File: src/rtl/wide_add_sequencer.sv
`default_nettype none
// ============================================================================
// Module   : wide_add_sequencer
// Streams multi-word operands LSW-first through an external 16-bit adder slice
// Revision : 1.0
// ============================================================================
module wide_add_sequencer #(
    parameter int MAX_WORDS = 8,
    parameter int CNT_W     = 8
) (
    input  logic             clk,
    input  logic             rst_n,
    input  logic             in_valid,
    output logic             in_ready,
    input  logic [15:0]      in_a,
    input  logic [15:0]      in_b,
    input  logic             in_sub,
    input  logic             in_last,
    output logic [15:0]      ADD_X,
    output logic [15:0]      ADD_Y,
    output logic             ADD_CIN,
    input  logic [15:0]      ADD_SUM,
    input  logic             ADD_COUT,
    output logic             out_valid,
    input  logic             out_ready,
    output logic [15:0]      out_sum,
    output logic             out_last,
    output logic             out_cout,
    output logic             out_ovf,
    output logic             out_err,
    output logic [CNT_W-1:0] out_idx
);

    localparam logic [0:0]       c_idle    = 1'b0;
    localparam logic [0:0]       c_busy    = 1'b1;
    localparam logic [CNT_W-1:0] c_cnt_max = CNT_W'(MAX_WORDS - 1);

    logic [0:0]       r_state;
    logic [0:0]       w_state_nxt;
    logic             r_carry;
    logic             r_sub;
    logic [CNT_W-1:0] r_cnt;
    logic             w_accept;
    logic             w_sub_eff;
    logic             w_at_max;
    logic             w_last_eff;

    assign w_accept   = in_valid & in_ready;
    assign w_at_max   = (r_cnt == c_cnt_max);
    assign w_last_eff = in_last | w_at_max;

    // State register
    always_ff @(posedge clk or negedge rst_n) begin
        if (!rst_n) begin
            r_state <= c_idle;
        end else begin
            r_state <= w_state_nxt;
        end
    end

    // Next-state logic: any last word (explicit or forced) closes the operation
    always_comb begin
        w_state_nxt = r_state;
        if (w_accept) begin
            w_state_nxt = w_last_eff ? c_idle : c_busy;
        end
    end

    // Output logic: adder drive and upstream ready
    always_comb begin
        in_ready  = !out_valid | out_ready;
        w_sub_eff = (r_state == c_idle) ? in_sub : r_sub;
        ADD_X     = in_a;
        ADD_Y     = in_b ^ {16{w_sub_eff}};
        ADD_CIN   = (r_state == c_idle) ? w_sub_eff : r_carry;
    end

    always_ff @(posedge clk or negedge rst_n) begin
        if (!rst_n) begin
            out_valid <= 1'b0;
            out_sum   <= '0;
            out_last  <= 1'b0;
            out_cout  <= 1'b0;
            out_ovf   <= 1'b0;
            out_err   <= 1'b0;
            out_idx   <= '0;
            r_carry   <= 1'b0;
            r_sub     <= 1'b0;
            r_cnt     <= '0;
        end else if (w_accept) begin
            out_valid <= 1'b1;
            out_sum   <= ADD_SUM;
            out_idx   <= r_cnt;
            out_last  <= w_last_eff;
            out_err   <= w_at_max & !in_last;
            out_cout  <= w_last_eff & ADD_COUT;
            // Signed overflow: operands agree in sign, result disagrees
            out_ovf   <= w_last_eff & (in_a[15] == ADD_Y[15]) & (ADD_SUM[15] != in_a[15]);
            r_carry   <= ADD_COUT;
            r_sub     <= w_sub_eff;
            r_cnt     <= w_last_eff ? '0 : r_cnt + 1'b1;
        end else if (out_ready) begin
            out_valid <= 1'b0;
        end
    end

endmodule
`default_nettype wire

File: config.mk
export PLATFORM = ihp-sg13g2
export DESIGN_NAME = wide_add_sequencer
export DESIGN_NICKNAME = d
export VERILOG_FILES = /design/src/rtl/wide_add_sequencer.sv
export SDC_FILE = /design/constraint.sdc
export NUM_CORES = 1
export LEC_CHECK = 0
export ABC_AREA = 1
export BUFFER_PORTS_ARGS = -buffer_cell sg13g2_buf_2
export CAP_MARGIN = 20
export CORE_MARGIN = 22
export CORE_UTILIZATION = 46
export DETAILED_ROUTE_END_ITERATION = 7
export PLACE_DENSITY_LB_ADDON = 0.25
export SLEW_MARGIN = 20
export SYNTH_ARGS = -nofsm -noshare
export SYNTH_HDL_FRONTEND = slang
export SYNTH_SLANG_ARGS = --single-unit
File: constraint.sdc
create_clock -name clk -period 1.1 [get_ports clk]
set_clock_uncertainty 0.05 [all_clocks]
set_input_delay 0.055 -clock clk [delete_from_list [all_inputs] [get_ports clk]]
set_output_delay 0.055 -clock clk [all_outputs]
set_load 0.03 [all_outputs]
# Word-level counts from Yosys, hierarchy flattened
# Cells that the tools add are included.
[classes]
bitwise_logic = 8
mux = 6
n_eq_ne = 3
n_reduce_logical = 3
add_sub_neg = 1
[ops]
columns = ["operator", "n"]
rows = [
  ["XOR 16 bit", 1],
  ["adder 8 x 1 -> 8 bit (second input constant)", 1],
  ["equality test 8 x 3 -> 1 bit (second input constant)", 1],
  ["two-way mux 8 bit", 1],
  ["AND 1 bit", 5],
  ["two-way mux 1 bit", 5],
  ["logical NOT 1 bit", 2],
  ["bitwise OR 1 bit", 2],
  ["nonzero test 2 bit", 1],
  ["equality test 1 bit", 1],
  ["inequality test 1 bit", 1],
]
[word_totals]
register_bits = 40
wordCells = 32
out_inout_bits = 63

# Depth between registers and ports, before layout
[logic_depth]
ltp_word = 5
ltp_mapped = 9
mapped_depth_nobuf = 9

# Worst setup path before layout
# OpenSTA, ideal clock, no wires.
[synth_path]
path_type = "reg2reg"
start = "register out_valid"
end = "register out_sum[10]"
arrival_time_ps = 881
stages_incl_launch_ff = 6
setup_ps = 122
path_slack_ps = 47
path_cell_list = "dfrbpq_1 -> nand2_2 -> nand2_2 -> buf_8 -> buf_16 -> mux2_1"
[synth_via]
elab_chain_cells = 3
[synth_rtl]
columns = ["item", "line", "text"]
rows = [
  ["start: declaration", "24", "output logic out_valid,"],
  ["start signal: assignment", "80", "out_valid <= 1'b0;"],
  ["start signal: assignment", "91", "out_valid <= 1'b1;"],
  ["start signal: assignment", "103", "out_valid <= 1'b0;"],
  ["logical NOT 1 bit", "71", "in_ready = !out_valid | out_ready;"],
  ["bitwise OR 1 bit", "71", ""],
  ["net in_ready", "14", "output logic in_ready,"],
  ["AND 1 bit", "48", "assign w_accept = in_valid & in_ready;"],
  ["end signal: assignment", "81", "out_sum <= '0;"],
  ["end signal: assignment", "92", "out_sum <= ADD_SUM;"],
  ["end: declaration", "26", "output logic [15:0] out_sum,"],
]
# The timed path passes the listed nets, and every way through them passes these cells.
# A chain may end at the register's enable or synchronous reset.

# Final worst setup path
[layout_path]
start = "register r_state"
end = "output port ADD_Y[0]"
[layout_via]
elab_chain_cells = 2
[layout_rtl]
columns = ["item", "line", "text"]
rows = [
  ["start: declaration", "38", "logic [0:0] r_state;"],
  ["start signal: assignment", "55", "r_state <= c_idle;"],
  ["start signal: assignment", "57", "r_state <= w_state_nxt;"],
  ["two-way mux 1 bit", "72", "w_sub_eff = (r_state == c_idle) ? in_sub : r_sub;"],
  ["XOR 16 bit", "74", "ADD_Y = in_b ^ {16{w_sub_eff}};"],
  ["end: declaration", "20", "output logic [15:0] ADD_Y,"],
]
# No other way between the ends.

==> summary.txt <==
Setup path
  – Buffer and inverter count on the worst path: 3
  – CP endpoint kind: primary output
  – Worst Path Max Fanout: 6
  – Crit path DAT: 0.95 ns
  – Crit start category: register
  – Crit-path max cell delay: approximately 0.21 ns
  – Crit Path Class: register to primary output
  – Cell family contributing the most delay on the critical path: buffers and inverters
  – CP cell instances: inv_4, nand2_2, nand2_2, buf_8, xor2_1, buf_2
  – CP most frequent cell: nand2_2
  – Crit path max-delay cell type: dfrbpq_2
  – Worst path required time: 1.00 ns

CTS
  – Worst skew pair latency: approximately 0.22 ns
  – H-tree Lvls: 3
  – CTS sink cnt: 40
  – CTS tree: done
  – Bufs on Longest Clock Path: 2
  – Clk root buf: buf_4
  – Reg clk slew, reported paths: approximately 0.040 ns
  – CTS Buf Count: 9

Floorplanning
  – Die Width: between 100 and 150 µm
  – Die H: between 100 and 150 µm
  – Row count: 23
  – Die Area: ~0.017 mm²
  – Starting Density: 0.466
  – Core Area: 0.00764 mm²
  – Tapcells: 0
  – Num ports: about 120

STA
  – Max-fanout violation count: 0
  – Final Hold Viols: 0
  – Setup violations, final: 0
  – Hold WS: 0.0272 ns
  – Setup tns final: 0 ns
  – Tmin final: 1.06 ns
  – Setup WS post-layout: around 0.043 ns
  – Final Cycle Share: 0.961
  – Slew Limit Headroom: 0.913
  – Fmax: roughly 0.95 GHz
  – Final Slew Violations: 0
  – RSZ-0062 raised after global routing: true
  – Slew @ Worst Pin: approximately 0.22 ns

GRT
  – Aggregate global routing overflow: 0
  – Metal4 Use GR: 0
  – First-pass GRT wire length: 12100 µm
  – Grt Metal2 use: 0.160
  – Busiest layer in global routing: Metal2
  – Vias in the first global route: between 1500 and 2000
  – Metal3 global-route usage: 0.108
  – Largest net degree at the start of global routing: 9
  – Initial antenna violation count: 0
  – Gr usage total: 0.0655

Pwr
  – Sw frac: 0.273
  – P_sw: between 0.001 and 0.0015 W
  – Flop pwr share: 0.548
  – Power share of the combinational group: 0.314
  – Int Pwr: roughly 0.0032 W
  – Clk pwr share: 0.138
  – Leak: ~210 nW
  – Worst VDD drop: roughly 8.4 mV
  – Power Density: 916 mW/mm²

Layout
  – Multi-input gate area: between 0.001 and 0.0015 mm²
  – Syn-to-layout area delta: 33.6%
  – Nets: ~360
  – Fill cell count: 393
  – Share of cells above drive strength 1: 0.392
  – Final Cell Area: about 0.0048 mm²
  – Diode count: 0
  – Non-Filler Instances: between 300 and 400
  – Register Area: 0.00196 mm²

Synth
  – Syn avg cell area: ~19 µm²
  – Area of the mapped netlist: 0.00356 mm²
  – Post-synth cell types: 26
  – Syn_nets: approximately 240
  – Area leader, netlist: dfrbpq_1
  – Synth top area cells: dfrbpq_1, mux2_1, xor2_1
  – Share of the synthesized area in the top cell type: 0.551
  – Post-Synthesis Cells: between 150 and 200
  – Sequential area share after synthesis: 0.551
  – Flops & latches, synth: 40
  – Yosys warns: 1

Place
  – Placed Area: about 0.0042 mm²
  – Placer congestion estimate: 0.606
  – I/O Buffers: 87
  – Post-Place Worst Slack: around 0.13 ns
  – Dpl hpwl: 6420 µm
  – Inst Count DP: around 270

Status
  – Status: finished, final reports clean

Drt
  – DR pass1 iterations: 4
  – WL per Instance: around 27 µm
  – DRT Wirelength: 8240 µm
  – Via Count: around 1600
  – Post-route ant nets: 0
  – Detailed-route DRC error count: 0
  – Initial DRC count: 59
  – Vias per cell: around 5.2

Run
  – Max Cap Violations: 0

Hold path
  – Hold crit path type: input pin to asynchronous set/reset pin
-- registers in the layout, summed over array words and instances (netlist names) --
name / count
out_cout: 1
out_err: 1
out_idx: 8
out_last: 1
out_ovf: 1
out_sum: 16
out_valid: 1
r_carry: 1
r_cnt: 8
r_state: 1
r_sub: 1
-- routing by layer --
| layer | vias to the layer above | wire length (µm) |
|---|---|---|
| Metal1 | 848 | - |
| Metal2 | 717 | 4360 |
| Metal3 | 15 | 3790 |
| Metal4 | 0 | 88 |
| Metal5 | - | 0 |
-- kinds of logic (layout without fill, tap and decap cells) --
group           Yosys count  in the layout  share of synthesized area
simple gates             58             58                      0.139
xor+xnor                 16             16                     0.0653
flops                    40             40                      0.551
buf+inv                  34            149                     0.0969
compound gates           20             20                     0.0561
mux                      18             18                     0.0918
-- worst reg2reg max path: stages, from the launching register on --
cell      delay [ns]
dfrbpq_1        0.22
nand2_2         0.08
nor2b_2         0.07
nand3_1         0.15
a21oi_2         0.16
nand2_1         0.08
nand2_1         0.04
-- cell usage after synthesis --
cell type,count
a22oi_1,1
a21o_1,3
nand2_1,24
nand2b_2,1
buf_16,2
inv_2,3
xor2_1,15
buf_4,1
inv_1,10
o21ai_1,9
nor2_2,1
nor3_1,3
buf_1,16
nand2b_1,2
nor2b_1,1
a21oi_1,6
nand3_1,4
a21oi_2,1
buf_8,2
nand2_2,5
xnor2_1,1
nor2b_2,3
nor3_2,1
dfrbpq_1,40
nor2_1,13
mux2_1,18
-- power by group through the flow --
| stage | registers (W) | clock network (W) | logic, W |
|---|---|---|---|
| after global routing | 0.00241 | 0.000680 | 0.00145 |
| after global placement | 0.00240 | 0 | 0.00126 |
| after detailed placement | 0.00240 | 0 | 0.00127 |
| after CTS | 0.00238 | 0.000621 | 0.00133 |
| final | 0.00239 | 0.000600 | 0.00137 |
| after floorplan | 0.00254 | 0 | 0.000701 |
-- repair_timing --
item / CTS / global route
gates resized for setup: 3 / 5
endpoints found under the hold margin: 19 / 0
setup endpoints to repair: 13 / 15
hold buffers: 19 / 0
pin swaps: 0 / 3
setup buffers: 0 / 6
gates cloned: 0 / 0
-- metrics by stage --
stage,util,power [W]
finish,0.622,0.00435
global placement,0.554,0.00365
detailed placement,0.554,0.00367
floorplan,-,0.00325
global route,0.622,0.00453
CTS,0.613,0.00434
-- cell type report --
class	instances	area share
clock buffers	9	0.0275
inverters	13	0.0168
repair buffers	127	0.279
flip-flops and latches	40	0.413
multi-input cells	112	0.264
-- cell usage in the layout, fill, tap and decap left out, types with 3 or more instances in the layout --
cell type      instances
nand2_2                6
buf_8                  4
buf_1                 16
nand3_1                4
inv_1                 10
a21oi_1                6
dfrbpq_1              39
nand2_1               23
dlygate4sd3_1         19
nor2_1                13
buf_2                 87
o21ai_1                9
buf_4                 10
nor2b_2                3
nor3_1                 3
a21o_1                 3
mux2_1                18
xor2_1                15
-- final timing paths --
kind	from	endpoint	slack [ns]	depth (start not counted)
setup / recovery	r_state	ADD_Y[0]	0.04	6
hold / removal	rst_n	out_err	0.03	1
max in group asynchronous	rst_n	out_last	0.68	2
setup reg to reg	r_cnt[0]	out_ovf	0.14	6
min in group clk	in_a[4]	ADD_X[4]	0.06	0
hold reg to reg	out_last	out_last	0.24	2
(Power assumes the default switching activity.)
